$ cat config.mk
export PLATFORM = asap7
export DESIGN_NAME = forward_ctrl
export DESIGN_NICKNAME = d
export VERILOG_FILES = /design/src/rtl/forward_ctrl.sv
export SDC_FILE = /design/constraint.sdc
export NUM_CORES = 1
export LEC_CHECK = 0
export ABC_AREA = 1
export BUFFER_PORTS_ARGS = -buffer_cell BUFx2_ASAP7_75t_R
export CAP_MARGIN = 40
export CORE_AREA = 0.8 0.8 6.6 8.2
export CORNER = BC
export DETAILED_ROUTE_END_ITERATION = 12
export DIE_AREA = 0 0 7.4 9
export GPL_ROUTABILITY_DRIVEN = 0
export GPL_TIMING_DRIVEN = 1
export PLACE_DENSITY_LB_ADDON = 0.25
export SLEW_MARGIN = 30
export SYNTH_ARGS = -nofsm -noshare
export SYNTH_HDL_FRONTEND = slang
export SYNTH_SLANG_ARGS = --single-unit
$ cat constraint.sdc
# times in ps, capacitances in fF
create_clock -name clk -period 182 [get_ports clk]
set_clock_uncertainty 15 [all_clocks]
set_input_delay 9.1 -clock clk [delete_from_list [all_inputs] [get_ports clk]]
set_output_delay 9.1 -clock clk [all_outputs]
set_load 2 [all_outputs]
$ cat src/rtl/forward_ctrl.sv
// Operand forwarding and load-use hazard control for the 5-stage pipeline.
// Optional macro FWD_STALL_CNT_EN adds a saturating load-use stall counter.
module forward_ctrl #(
    parameter int CNT_WIDTH = 16
) (
    input  logic       clk,
    input  logic       reset,
    input  logic       id_valid,
    input  logic [2:0] id_sr1,
    input  logic       id_sr1_used,
    input  logic [2:0] id_sr2,
    input  logic       id_sr2_used,
    input  logic [2:0] id_dr,
    input  logic       id_dr_we,
    input  logic       id_is_load,
    input  logic       stall_in,
    input  logic       flush,
    output logic [2:0] a_sel,
    output logic [2:0] b_sel,
    output logic       load_use_stall
`ifdef FWD_STALL_CNT_EN
    ,
    output logic [CNT_WIDTH-1:0] stall_cnt
`endif
);

    typedef struct packed {
        logic       valid;
        logic [2:0] dr;
        logic       we;
        logic       ld;
    } ent_t;

    localparam ent_t BUBBLE = '0;

    ent_t ex_q, ex_d;
    ent_t mem_q, mem_d;
    ent_t wb_q, wb_d;
    logic lu_a, lu_b;

    function automatic logic hit(input ent_t e, input logic [2:0] r,
                                 input logic used, input logic vld);
        return e.valid && e.we && (e.dr == r) && used && vld;
    endfunction

    // SR1 select: youngest match wins; a load in EX stalls instead
    always_comb begin
        a_sel = 3'b000;
        lu_a  = 1'b0;
        if (hit(ex_q, id_sr1, id_sr1_used, id_valid)) begin
            if (ex_q.ld) lu_a = 1'b1;
            else         a_sel = 3'b100;
        end else if (hit(mem_q, id_sr1, id_sr1_used, id_valid)) begin
            a_sel = 3'b010;
        end else if (hit(wb_q, id_sr1, id_sr1_used, id_valid)) begin
            a_sel = 3'b001;
        end
    end

    // SR2 select: same priority as SR1
    always_comb begin
        b_sel = 3'b000;
        lu_b  = 1'b0;
        if (hit(ex_q, id_sr2, id_sr2_used, id_valid)) begin
            if (ex_q.ld) lu_b = 1'b1;
            else         b_sel = 3'b100;
        end else if (hit(mem_q, id_sr2, id_sr2_used, id_valid)) begin
            b_sel = 3'b010;
        end else if (hit(wb_q, id_sr2, id_sr2_used, id_valid)) begin
            b_sel = 3'b001;
        end
    end

    assign load_use_stall = (lu_a || lu_b) && !flush;

    // History advance: hold on stall, bubble on load-use or flush
    always_comb begin
        ex_d  = ex_q;
        mem_d = mem_q;
        wb_d  = wb_q;
        if (!stall_in) begin
            if (id_valid && !load_use_stall && !flush) begin
                ex_d.valid = 1'b1;
                ex_d.dr    = id_dr;
                ex_d.we    = id_dr_we;
                ex_d.ld    = id_is_load;
            end else begin
                ex_d = BUBBLE;
            end
            mem_d = flush ? BUBBLE : ex_q;
            wb_d  = mem_q;
        end
    end

    // History registers with synchronous reset overriding stall and flush
    always_ff @(posedge clk) begin
        if (reset) begin
            ex_q  <= BUBBLE;
            mem_q <= BUBBLE;
            wb_q  <= BUBBLE;
        end else begin
            ex_q  <= ex_d;
            mem_q <= mem_d;
            wb_q  <= wb_d;
        end
    end

`ifdef FWD_STALL_CNT_EN
    logic [CNT_WIDTH-1:0] cnt_q, cnt_d;

    // Count edges where a load-use bubble is actually inserted; saturate
    always_comb begin
        cnt_d = cnt_q;
        if (load_use_stall && !stall_in && (cnt_q != '1))
            cnt_d = cnt_q + 1'b1;
    end

    // Counter register
    always_ff @(posedge clk) begin
        if (reset) cnt_q <= '0;
        else       cnt_q <= cnt_d;
    end

    assign stall_cnt = cnt_q;
`endif

endmodule

After elaboration in Yosys (flattened, before gate mapping)

Cells that the tools add are included.
Widths: inputs -> output; s select.

Bits in registers: 16

Equality and inequality tests: 6
Muxes and demuxes: 12
Reduce and logical (&&, ||, !) cells: 27

Operators by type and width:

| kind              | number |
|---|---|
| $logic_and 1x1->1 | 24 |
| $eq 3x3->1        | 6 |
| $mux 6            | 2 |
| $mux 3            | 3 |
| $mux 1            | 5 |
| $mux 2            | 2 |
| $logic_not 1->1   | 2 |
| $logic_or 1x1->1  | 1 |

Logic depth before layout (Yosys ltp)

Gate-level depths: netlist of run 1.

Word-level depth: 11
Mapped depth: 8
Depth with buffers taken out: 8

Worst setup path after synthesis of run 1

OpenSTA, ideal clock, no wires.

Path type: register -> register
Start: reg ex_q[1] (netlist name)
End: reg ex_q[0] (netlist name)
Arrival: 143.2 ps
Path slack: 9.7 ps
Stages on the path, launching flop included: 9
Buffers on the path: 0
Period minus slack after synthesis: 172.3 ps
Path through: DFFHQNx1 INVx3 NAND2x2 NOR2x1 NAND2x1 NOR2x2 OAI21x1 NAND3x1 AOI21x1

Longest elaborated chain between the ends: 11
Elaborated cells between the ends (all ways): 15

Ends and longest elaborated chain:

| element                            | line   | RTL |
|---|---|---|
| start, declared                    | 36     | `ent_t ex_q, ex_d;` |
| start signal, assigned             | 98     | `ex_q <= BUBBLE;` |
| start signal, assigned             | 102    | `ex_q <= ex_d;` |
| $logic_and 1x1->1 (*)              | 43     | `return e.valid && e.we && (e.dr == r) && used && vld;` |
| $logic_and 1x1->1 (3 in a row)     | 43     |  |
| $mux 1 (on tied branches)          | 50, 64 |  |
| $logic_or 1x1->1 (*)               | 74     | `assign load_use_stall = (lu_a \|\| lu_b) && !flush;` |
| $logic_and 1x1->1 (*)              | 74     |  |
| $logic_not 1->1 (*)                | 82     | `if (id_valid && !load_use_stall && !flush) begin` |
| $logic_and 1x1->1 (*) (2 in a row) | 82     |  |
| $mux 6 (*)                         | 82     |  |

Mark *: on every way between the ends. The rest lies on a longest branch, timed or not.
A chain may end at the register's enable or synchronous reset.

Worst setup path after layout of run 1

Start: reg ex_q[5] (netlist name)
End: out b_sel[0]

Longest elaborated chain between the ends: 5

Ends and longest elaborated chain:

| element                        | line | RTL |
|---|---|---|
| $logic_and 1x1->1 (4 in a row) | 43   |  |
| $mux 3                         | 64   | `if (hit(ex_q, id_sr2, id_sr2_used, id_valid)) begin` |
| end, declared                  | 19   | `output logic [2:0] b_sel,` |

Every way passes these cells.

==> impl_results.md, run 1 <==
* Worst reg2reg setup slack at 1 ps
* CP Launch Type: register
* Pint at 0.000212 W
* Crit path max fanout at 3
* Worst setup path start: ex_q[5]
* Power density over cell area at 13400 nW/µm²
* First-pass GRT wire length at 505 µm
* Leak at 14.4 nW
* Max-cap violation count at 0
* CTS tree: done
* R2R depth at 10
* Combinational Power Share at 24.4%
* Drt pass-1 iters at 3
* Crit-path cells: INVx2 -> NAND2x2 -> NOR2x1 -> NAND2x2 -> NOR2x2 -> BUFx6f -> INVx2 -> AND3x1 -> BUFx3
* Clk buf depth at 2
* Sequential area share after synthesis at 29.7%
* Sequential Power Share at 48.7%
* DP Wirelength at 254 µm
* Mean post-synth cell area at 0.131 µm²
* Setup ws final at -18.1 ps
* Crit path buffers/inverters at 4
* Clock latency on the worst-skew pair at 32 ps
* Sequential cell area at 4.67 µm²
* FF-to-FF Start: ex_q[5]
* Vias in the first global route at 1231
* Pin count of the biggest net entering global routing at 12
* Failing checks: negative setup slack
* Pins Over Slew Limit at 0
* RSZ-0062 raised after global routing: yes
* FP Rows at 27
* Die Height at 9 µm
* Synth Cell Area at 15.7 µm²
* Post-Synthesis Cells at 120
* Antenna diode count at 0
* Area Growth Syn to Fin at 38.7%
* Post-DRT Antenna Nets at 0
* Drt drc at 0
* Die width at 7.40 µm
* Delay-heaviest family, CP: simple AND/OR/NAND/NOR gates
* Share of cells above drive strength 1 at 54.9%
* Non-Filler Instances at 227
* Status: finished, violations left
* Synth cell types at 23
* CTS buffer count at 3
* Overflow after GRT at 0
* Cell depth of the worst hold path at 4
* Minimum clock period at 200 ps
* Period utilization at 110%
* Setup Viol. Count Final at 7
* Dpl cells at 197
* DR WL/cell at 1.33 µm
* # fillers at 218
* Multi-input logic area at 10.2 µm²
* Vias/cell at 5.04
* Post-DP Area at 19.0 µm²
* Starting Density at 37.2%
* Endpoint of the worst register-to-register path: ex_q[2]
* CTS clk-pin slew, worst paths at 21 ps
* Iteration-0 DRC Markers at 4
* Clock root buffer: BUFx2
* Maximum vdd drop at 5.44 mV
* CORE AREA at 42.1 µm²
* Slew HR at 87.6%
* Place WS at 2.36 ps
* Final Hold Viols at 0
* Clock Sinks at 16
* Share of power burned in the clock network at 27.0%
* Fraction of power spent switching nets at 27.1%
* Crit-path slowest cell: DFFHQNx1
* CP peak stage delay at 41 ps
* Max frequency at 5.00 GHz
* Final instance area at 21.8 µm²
* Yosys warnings at 1
* WP data arrival at 176 ps
* Crit. End Element: primary output
* Die ar. at 66.6 µm²
* Syn_nets at 138
* Hold/Removal Path Class: primary input to register
* Port bufs at 24
* Critical path class: register to primary output
* Critical Path RT at 158 ps
* H-Tree Depth at 1
* GR Util All Layers at 6.27%
* WL final at 302 µm
* Slew @ Worst Pin at 39.8 ps
* Io pins at 25
* Vias post-DR at 1143
* Fin nets at 192
* Critical Path End: b_sel[0]
* FF+latch count, synth at 16
* Hold slack at 1.17 ps
* Switching Power at 0.0000788 W
* Worst path depth at 9
-- placed cells by master (no fill, tap or decap) --
| cell | synthesis | routed |
|---|---|---|
| BUFx2 | 3 | 36 |
| BUFx3 | 0 | 17 |
| DFFHQNx1 | 16 | 16 |
| INVx1 | 15 | 14 |
| XOR2x2 | 12 | 12 |
| AOI21x1 | 11 | 11 |
| NAND2x2 | 4 | 7 |
| NOR2x1 | 7 | 7 |
| NAND2x1 | 10 | 7 |
| AO21x1 | 7 | 7 |
| XNOR2x2 | 6 | 6 |
| AND2x2 | 6 | 6 |
| NAND3x1 | 5 | 5 |
| AND3x1 | 3 | 3 |
| AO22x1 | 3 | 3 |
| INVx2 | 1 | 2 |
| NOR2x2 | 2 | 2 |
| OR5x1 | 2 | 2 |
| OA211x2 | 2 | 2 |
| BUFx6f | 0 | 2 |
| INVx3 | 1 | 1 |
| OAI21x1 | 1 | 1 |
| AND5x1 | 1 | 1 |
| AND4x1 | 1 | 1 |
| OR2x2 | 1 | 1 |
| BUFx4f | 0 | 1 |
-- sequential cells by signal, indices dropped and copies added (netlist names) --
signal and cells:
ex_q 6, mem_q 5, wb_q 5
-- per-stage QoR --
| stage | power [W] | util (%) | TNS (ps) |
|---|---|---|---|
| 2_1_floorplan | 0.000190 | - | 0 |
| 3_3_place_gp | 0.000206 | 45.0 | 0 |
| 3_5_place_dp | 0.000207 | 45.0 | 0 |
| 4_1_cts | 0.000291 | 51.4 | -98.3 |
| 5_1_grt | 0.000299 | 51.6 | -152 |
| 6_report | 0.000291 | 51.6 | -83.0 |
-- Yosys cell counts --
cell,n,share of area [%]
NAND2x1,10,5.6
OR2x2,1,0.56
XOR2x2,12,12
AOI21x1,11,8.2
OA211x2,2,1.5
AO22x1,3,2.5
OR5x1,2,1.5
AND3x1,3,1.7
XNOR2x2,6,6.1
BUFx2,3,1.4
AND5x1,1,0.74
NOR2x2,2,1.9
AO21x1,7,3.9
INVx3,1,0.46
AND2x2,6,3.3
INVx1,15,4.2
NAND2x2,4,3.7
OAI21x1,1,0.74
DFFHQNx1,16,30
INVx2,1,0.37
AND4x1,1,0.65
NAND3x1,5,5.1
NOR2x1,7,3.9
-- tightest hold or removal path, stage by stage --
cell	delay, ps
BUFx2	13
NOR2x1	10
AO22x1	16
AND2x2	14
-- layer usage --
layer / vias to the layer above / wire length [µm] / track usage (%)
M1: 493 / - / -
M2: 600 / 97 / 10.7
M3: 36 / 175 / 15.4
M4: 14 / 16 / 0.925
M5: 0 / 11 / 2.90
M6: 0 / 0 / 0
M7: - / 0 / 0
-- how the worst min path moves through the flow --
stage | to | from
2_1_floorplan | wb_q[2] | reset
3_3_place_gp | ex_q[2] | id_dr[0]
3_5_place_dp | ex_q[3] | id_dr[1]
4_1_cts | mem_q[3] | flush
5_1_grt | ex_q[0] | id_is_load
6_report | mem_q[5] | flush
-- cell type report --
class | count | share of cell area (%)
Tap cell | 54 | 7.24
Timing Repair Buffer | 52 | 19.2
Sequential cell | 16 | 21.4
Inverter | 17 | 3.69
Multi-Input combinational cell | 84 | 46.8
Clock buffer | 4 | 1.54
-- cell families after synthesis --
kind of cell	synth area share (%)
and+or+nand+nor	28.6
AOI/OAI and AO/OA	16.8
buffers and inverters	6.41
xor gates and xnor gates	18.4
DFF	29.7
-- repair_timing --
action                                  4_1_cts  5_1_grt
endpoints found under the setup margin        8       13
gates cloned                                  0        0
hold buffers                                 16        0
pin swaps                                    13        6
gates resized for setup                      11        3
endpoints found under the hold margin        13        0
setup buffers                                10        1
-- power groups by stage --
| stage | registers (W) | clock network (W) | logic (W) |
|---|---|---|---|
| final | 0.000141 | 0.0000784 | 0.0000708 |
| after global routing | 0.000142 | 0.0000835 | 0.0000738 |
| after CTS | 0.000142 | 0.0000791 | 0.0000705 |
| after detailed placement | 0.000147 | 0 | 0.0000602 |
| after global placement | 0.000147 | 0 | 0.0000596 |
| after floorplan | 0.000146 | 0 | 0.0000440 |
No activity file was read; power rests on OpenSTA's default activity.
==> run 2, diff against run 1 <==
--- a/config.mk
+++ b/config.mk
@@ -8,10 +8,10 @@
 export ABC_AREA = 1
 export BUFFER_PORTS_ARGS = -buffer_cell BUFx2_ASAP7_75t_R
 export CAP_MARGIN = 40
-export CORE_AREA = 0.8 0.8 6.6 8.2
+export CORE_AREA = 1 1 5.9 7.3
 export CORNER = BC
 export DETAILED_ROUTE_END_ITERATION = 12
-export DIE_AREA = 0 0 7.4 9
+export DIE_AREA = 0 0 6.9 8.3
 export GPL_ROUTABILITY_DRIVEN = 0
 export GPL_TIMING_DRIVEN = 1
 export PLACE_DENSITY_LB_ADDON = 0.25
==> run 2 against run 1 <==
The run still ends with negative setup slack unresolved. Fmax grew 1.4%. Via count grew 3.5%. Global-route usage grew 1.1 points. First-iteration DRC count is the same. Wire length grew 2.6%. Power grew 0.34%. Clock power grew 1%. Register-to-register slack gained 4 ps. Worst hold slack lost 0.31 ps. Sequential share of layout area grew 0.52 points. Largest cell class unchanged.
==> impl_results.md, run 2 (synthesis gave the netlist of run 1 again) <==
* Status: finished, violations left (unchanged)
* Failing checks: negative setup slack (unchanged)
* Sequential Power Share at 48.5% (was 48.7%)
* Cell depth of the worst hold path at 5 (was 4)
* Iteration-0 DRC Markers at 4 (unchanged)
* DP Wirelength at 247 µm (was 254 µm)
* Antenna diode count at 0 (unchanged)
* Die width at 6.90 µm (was 7.40 µm)
* Period utilization at 108% (was 110%)
* Dpl cells at 188 (was 197)
* Drt drc at 0 (unchanged)
* Post-DP Area at 18.6 µm² (was 19.0 µm²)
* Power density over cell area at 13700 nW/µm² (was 13400 nW/µm²)
* Pin count of the biggest net entering global routing at 12 (unchanged)
* Post-DRT Antenna Nets at 0 (unchanged)
* Setup Viol. Count Final at 7 (unchanged)
* Clock root buffer: BUFx2 (unchanged)
* Die ar. at 57.3 µm² (was 66.6 µm²)
* Crit path max fanout at 4 (was 3)
* Max FFs per register at 6 (unchanged)
* Pins Over Slew Limit at 0 (unchanged)
* FF-to-FF Start: ex_q[1] (was ex_q[5])
* # fillers at 167 (was 218)
* Clock Sinks at 16 (unchanged)
* Vias/cell at 5.43 (was 5.04)
* HP Start: id_dr[0] (was flush)
* CTS clk-pin slew, worst paths at 22 ps (was 21 ps)
* Area Growth Syn to Fin at 35.4% (was 38.7%)
* First-pass GRT wire length at 532 µm (was 505 µm)
* Slew HR at 87.2% (was 87.6%)
* Max frequency at 5.07 GHz (was 5.00 GHz)
* Die Height at 8.30 µm (was 9 µm)
* Combinational Power Share at 24.2% (was 24.4%)
* Largest regs: ex_q (6), mem_q (5), wb_q (5) (unchanged)
* Final Hold Viols at 0 (unchanged)
* Switching Power at 0.0000796 W (was 0.0000788 W)
* Worst reg2reg setup slack at 5 ps (was 1 ps)
* CP Launch Type: register (unchanged)
* WL final at 310 µm (was 302 µm)
* R2R depth at 9 (was 10)
* Maximum vdd drop at 7.20 mV (was 5.44 mV)
* Minimum clock period at 197 ps (was 200 ps)
* GR Util All Layers at 7.35% (was 6.27%)
* Non-Filler Instances at 218 (was 227)
* Leak at 14.0 nW (was 14.4 nW)
* Critical path class: register to primary output (unchanged)
* DR WL/cell at 1.42 µm (was 1.33 µm)
* Final instance area at 21.2 µm² (was 21.8 µm²)
* Drt pass-1 iters at 2 (was 3)
* Crit. End Element: primary output (unchanged)
* Most common cell after layout, fill and taps aside: BUFx2 (unchanged)
* Endpoint of the worst register-to-register path: ex_q[1] (was ex_q[2])
* Most frequent cells in the layout: BUFx2, DFFHQNx1, BUFx3 (was BUFx2, BUFx3, DFFHQNx1)
* Io pins at 25 (unchanged)
* Overflow after GRT at 0 (unchanged)
* Fin nets at 191 (was 192)
* CTS tree: done (unchanged)
* H-Tree Depth at 1 (unchanged)
* Starting Density at 52.0% (was 37.2%)
* Share of power burned in the clock network at 27.2% (was 27.0%)
* Fraction of power spent switching nets at 27.3% (was 27.1%)
* Hold path endpoint: ex_q[2] (was mem_q[5])
* FP Rows at 23 (was 27)
* CORE AREA at 30.2 µm² (was 42.1 µm²)
* Slew @ Worst Pin at 40.8 ps (was 39.8 ps)
* Clock latency on the worst-skew pair at 33 ps (was 32 ps)
* Most flops, register: ex_q (unchanged)
* Clk buf depth at 2 (unchanged)
* Hold/Removal Path Class: primary input to register (unchanged)
* Critical Path RT at 158 ps (about the same)
* WP data arrival at 173 ps (was 176 ps)
* Setup ws final at -15.3 ps (was -18.1 ps)
* Pint at 0.000212 W (about the same)
* Vias post-DR at 1183 (was 1143)
* Max-cap violation count at 0 (unchanged)
* Vias in the first global route at 1231 (unchanged)
* Port bufs at 24 (unchanged)
* Share of cells above drive strength 1 at 53.5% (was 54.9%)
* CTS buffer count at 3 (unchanged)
* RSZ-0062 raised after global routing: yes (unchanged)
run 2: through the flow:
stage	hold slack (ps)	TNS, ps	total power, W	utilization, %	worst slack [ps]
after detailed placement	14.8	-1.16	0.000207	61.8	-0.726
after global routing	1.02	-111	0.000299	70.4	-20.1
final	0.862	-78.5	0.000292	70.4	-15.3
after global placement	14.3	0	0.000206	61.8	1.11
after CTS	0.679	-79.7	0.000292	70.1	-17.4
after floorplan	-1.07	0	0.000190	-	9.66
run 2: power by group through the flow:
stage          Sequential (W)   Clock, W  Combinational, W
2_1_floorplan        0.000146          0         0.0000440
3_3_place_gp         0.000147          0         0.0000595
3_5_place_dp         0.000147          0         0.0000599
4_1_cts              0.000142  0.0000798         0.0000703
5_1_grt              0.000142  0.0000841         0.0000733
6_report             0.000142  0.0000794         0.0000706
run 2: cell type report:
class | instances | area [µm²] | share of cell area [%]
Multi-Input combinational cell | 84 | 10.1 | 47.4
Sequential cell | 16 | 4.67 | 22.0
Timing Repair Buffer | 51 | 4.02 | 18.9
Tap cell | 46 | 1.34 | 6.31
Inverter | 17 | 0.802 | 3.77
Clock buffer | 4 | 0.335 | 1.58
run 2: what timing repair did:
item | 4_1_cts | 5_1_grt
gates resized for setup | 8 | 2
hold buffers | 17 | 0
setup buffers | 9 | 0
gates cloned | 0 | 0
hold endpoints to repair | 13 | 0
endpoints found under the setup margin | 13 | 13
pin swaps | 15 | 14
run 2: how the worst max path moves through the flow:
stage / from / endpoint / slack [ps] / cells past startpoint
final: mem_q[3] / b_sel[0] / -15 / 4
after CTS: mem_q[3] / a_sel[0] / -17 / 4
after floorplan: ex_q[1] / ex_q[0] / 10 / 8
after global routing: mem_q[2] / a_sel[0] / -20 / 4
after detailed placement: ex_q[1] / ex_q[4] / -0.7 / 8
after global placement: ex_q[1] / ex_q[4] / 1 / 8
run 2: critical path, cell delays in order, from the launching register on:
cell and delay (ps):
DFFHQNx1 50, XNOR2x2 28, OR5x1 35, AND3x1 14
BUFx3 13
run 2: routing by layer:
layer  routed length (µm)  global-route usage, %  part of all wire, %
M2                    108                   14.3                   35
M4                     19                   1.28                  6.1
M6                      0                      0                    0
M7                      0                      0                    0
M3                    168                   16.3                   54
M5                     13                   3.50                  4.2
==> run 3, diff against run 2 <==
--- a/config.mk
+++ b/config.mk
@@ -6,8 +6,8 @@
 export NUM_CORES = 1
 export LEC_CHECK = 0
 export ABC_AREA = 1
-export BUFFER_PORTS_ARGS = -buffer_cell BUFx2_ASAP7_75t_R
-export CAP_MARGIN = 40
+export BUFFER_PORTS_ARGS = -buffer_cell BUFx4_ASAP7_75t_R
+export CAP_MARGIN = 20
 export CORE_AREA = 1 1 5.9 7.3
 export CORNER = BC
 export DETAILED_ROUTE_END_ITERATION = 12
==> run 3 against run 2 <==
Largest cell class unchanged. Critical endpoint unchanged. Combinational power increased by 4.4%. Design area increased by 3.0%. Flip-flop and latch count unchanged. Die area unchanged. Final cell count decreased by 0.92%. Power increased by 0.89%. The run still ends with negative setup slack unresolved.
==> impl_results.md, run 3 (synthesis gave the netlist of run 1 again) <==
* Clock latency on the worst-skew pair at 32 ps (was 33 ps)
* Die Height at 8.30 µm (unchanged)
* DP Wirelength at 241 µm (was 247 µm)
* Vias/cell at 5.30 (was 5.43)
* Power density over cell area at 13400 nW/µm² (was 13700 nW/µm²)
* Leak at 14.8 nW (was 14.0 nW)
* Antenna diode count at 0 (unchanged)
* Post-DP Area at 19.3 µm² (was 18.6 µm²)
* H-Tree Depth at 1 (unchanged)
* Largest regs: ex_q (6), mem_q (5), wb_q (5) (unchanged)
* Slew @ Worst Pin at 42.0 ps (was 40.8 ps)
* M4 wire length at 14 µm (was 19 µm)
* CTS clk-pin slew, worst paths at 22 ps (about the same)
* CTS tree: done (unchanged)
* GR Util All Layers at 6.81% (was 7.35%)
* Fin nets at 189 (was 191)
* WP data arrival at 179 ps (was 173 ps)
* Share of cells above drive strength 1 at 52.9% (was 53.5%)
* Overflow after GRT at 0 (unchanged)
* GRT M2 Usage at 12.8% (was 14.3%)
* Non-Filler Instances at 216 (was 218)
* Post-DRT Antenna Nets at 0 (unchanged)
* Hold/Removal Path Class: primary input to register (unchanged)
* Max-cap violation count at 0 (unchanged)
* Slew HR at 86.9% (was 87.2%)
* Clock root buffer: BUFx2 (unchanged)
* RSZ-0062 raised after global routing: yes (unchanged)
* Setup ws final at -21.2 ps (was -15.3 ps)
* Status: finished, violations left (unchanged)
* Wire length on M3 at 162 µm (was 168 µm)
* Area Growth Syn to Fin at 39.5% (was 35.4%)
* Iteration-0 DRC Markers at 3 (was 4)
* Setup Viol. Count Final at 13 (was 7)
* Max FFs per register at 6 (unchanged)
* CTS buffer count at 3 (unchanged)
* GR peak layer: M3 (unchanged)
* Vias post-DR at 1144 (was 1183)
* Starting Density at 52.0% (unchanged)
* Critical path class: register to primary output (unchanged)
* Pin count of the biggest net entering global routing at 14 (was 12)
* Hold slack at 2.74 ps (was 0.862 ps)
* Most frequent cells in the layout: BUFx2, BUFx4, DFFHQNx1 (was BUFx2, DFFHQNx1, BUFx3)
* Drt pass-1 iters at 3 (was 2)
* FP Rows at 23 (unchanged)
* Critical Path RT at 158 ps (about the same)
* Most common cell after layout, fill and taps aside: BUFx2 (unchanged)
* Crit path max fanout at 3 (was 4)
* Period utilization at 112% (was 108%)
* Crit-path cells: XOR2x2 -> NAND2x2 -> NOR2x2 -> BUFx6f -> INVx2 -> AND3x1 -> BUFx4f (was XNOR2x2 -> OR5x1 -> AND3x1 -> BUFx3)
* Port bufs at 24 (unchanged)
* Max frequency at 4.92 GHz (was 5.07 GHz)
* CORE AREA at 30.2 µm² (unchanged)
* Final Hold Viols at 0 (unchanged)
* Final instance area at 21.9 µm² (was 21.2 µm²)
* First-pass GRT wire length at 492 µm (was 532 µm)
* Die ar. at 57.3 µm² (unchanged)
* # fillers at 149 (was 167)
* Clk buf depth at 2 (unchanged)
* Crit. End Element: primary output (unchanged)
* M4 GRT Util at 1.42% (was 1.28%)
* Most flops, register: ex_q (unchanged)
* Vias in the first global route at 1141 (was 1231)
* Crit-path slowest cell: DFFHQNx1 (unchanged)
* Minimum clock period at 203 ps (was 197 ps)
* CP Launch Type: register (unchanged)
* Failing checks: negative setup slack (unchanged)
* WL final at 298 µm (was 310 µm)
* Clock Sinks at 16 (unchanged)
* Die width at 6.90 µm (unchanged)
* Wl on M2 at 107 µm (was 108 µm)
* Routing usage on M3 at 15.6% (was 16.3%)
* Drt drc at 0 (unchanged)
* Maximum vdd drop at 7.29 mV (was 7.20 mV)
* CP peak stage delay at 48 ps (was 50 ps)
* Dpl cells at 188 (unchanged)
* Io pins at 25 (unchanged)
* Pins Over Slew Limit at 0 (unchanged)
* DR WL/cell at 1.38 µm (was 1.42 µm)
## run 3: cell count changes in the layout (fill, tap and decap cells not counted), sizes merged
| cell | change |
|---|---|
| BUF | -2 |
## run 3: report_power, final
| group | leakage [nW] | switching (W) | internal (W) |
|---|---|---|---|
| combinational | 12.0 | 0.0000305 | 0.0000432 |
| sequential | 2.61 | 0.00000460 | 0.000137 |
| clock | 0.217 | 0.0000435 | 0.0000355 |
## run 3: worst paths after layout
| path | startpoint | endpoint | slack, ps | depth (start not counted) |
|---|---|---|---|---|
| worst max-delay path | ex_q[2] | b_sel[0] | -21 | 7 |
| worst min-delay path | stall_in | ex_q[5] | 3 | 4 |
| worst max register to register | ex_q[2] | ex_q[0] | -4 | 8 |
| worst min register to register | wb_q[5] | wb_q[5] | 21 | 1 |
## run 3: metal layers
layer,part of all wire (%),vias to the layer above
M7,0,-
M6,0,0
M5,4.4,0
M4,4.7,18
M3,54,50
M2,36,589
M1,-,487
## run 3: worst max-delay path, delay by kind of cell, from the launching register on
family,cells,cell delay [ps]
xor gates and xnor gates,1,27
buffers and inverters,3,32
DFF,1,48
and+or+nand+nor,3,39
## run 3: timing repair
action	CTS	global route
hold endpoints to repair	14	0
gates resized for setup	11	2
pin swaps	12	5
endpoints found under the setup margin	7	13
hold buffers	15	0
setup buffers	7	3
## run 3: stage by stage
stage / power [W] / setup TNS [ps] / setup slack [ps] / util [%]
after detailed placement: 0.000211 / -1.11 / -1.11 / 64.1
after global routing: 0.000301 / -201 / -26.5 / 72.5
after global placement: 0.000210 / 0 / 1.59 / 64.1
after floorplan: 0.000190 / 0 / 9.66 / -
after CTS: 0.000294 / -101 / -22.6 / 71.7
final: 0.000294 / -123 / -21.2 / 72.5
## run 3: layout make-up
| type | instances | area (µm²) | share of cell area, % |
|---|---|---|---|
| Timing Repair Buffer | 49 | 4.61 | 21.1 |
| Clock buffer | 4 | 0.335 | 1.53 |
| Tap cell | 46 | 1.34 | 6.13 |
| Multi-Input combinational cell | 84 | 10.1 | 46.3 |
| Sequential cell | 16 | 4.67 | 21.3 |
| Inverter | 17 | 0.802 | 3.66 |
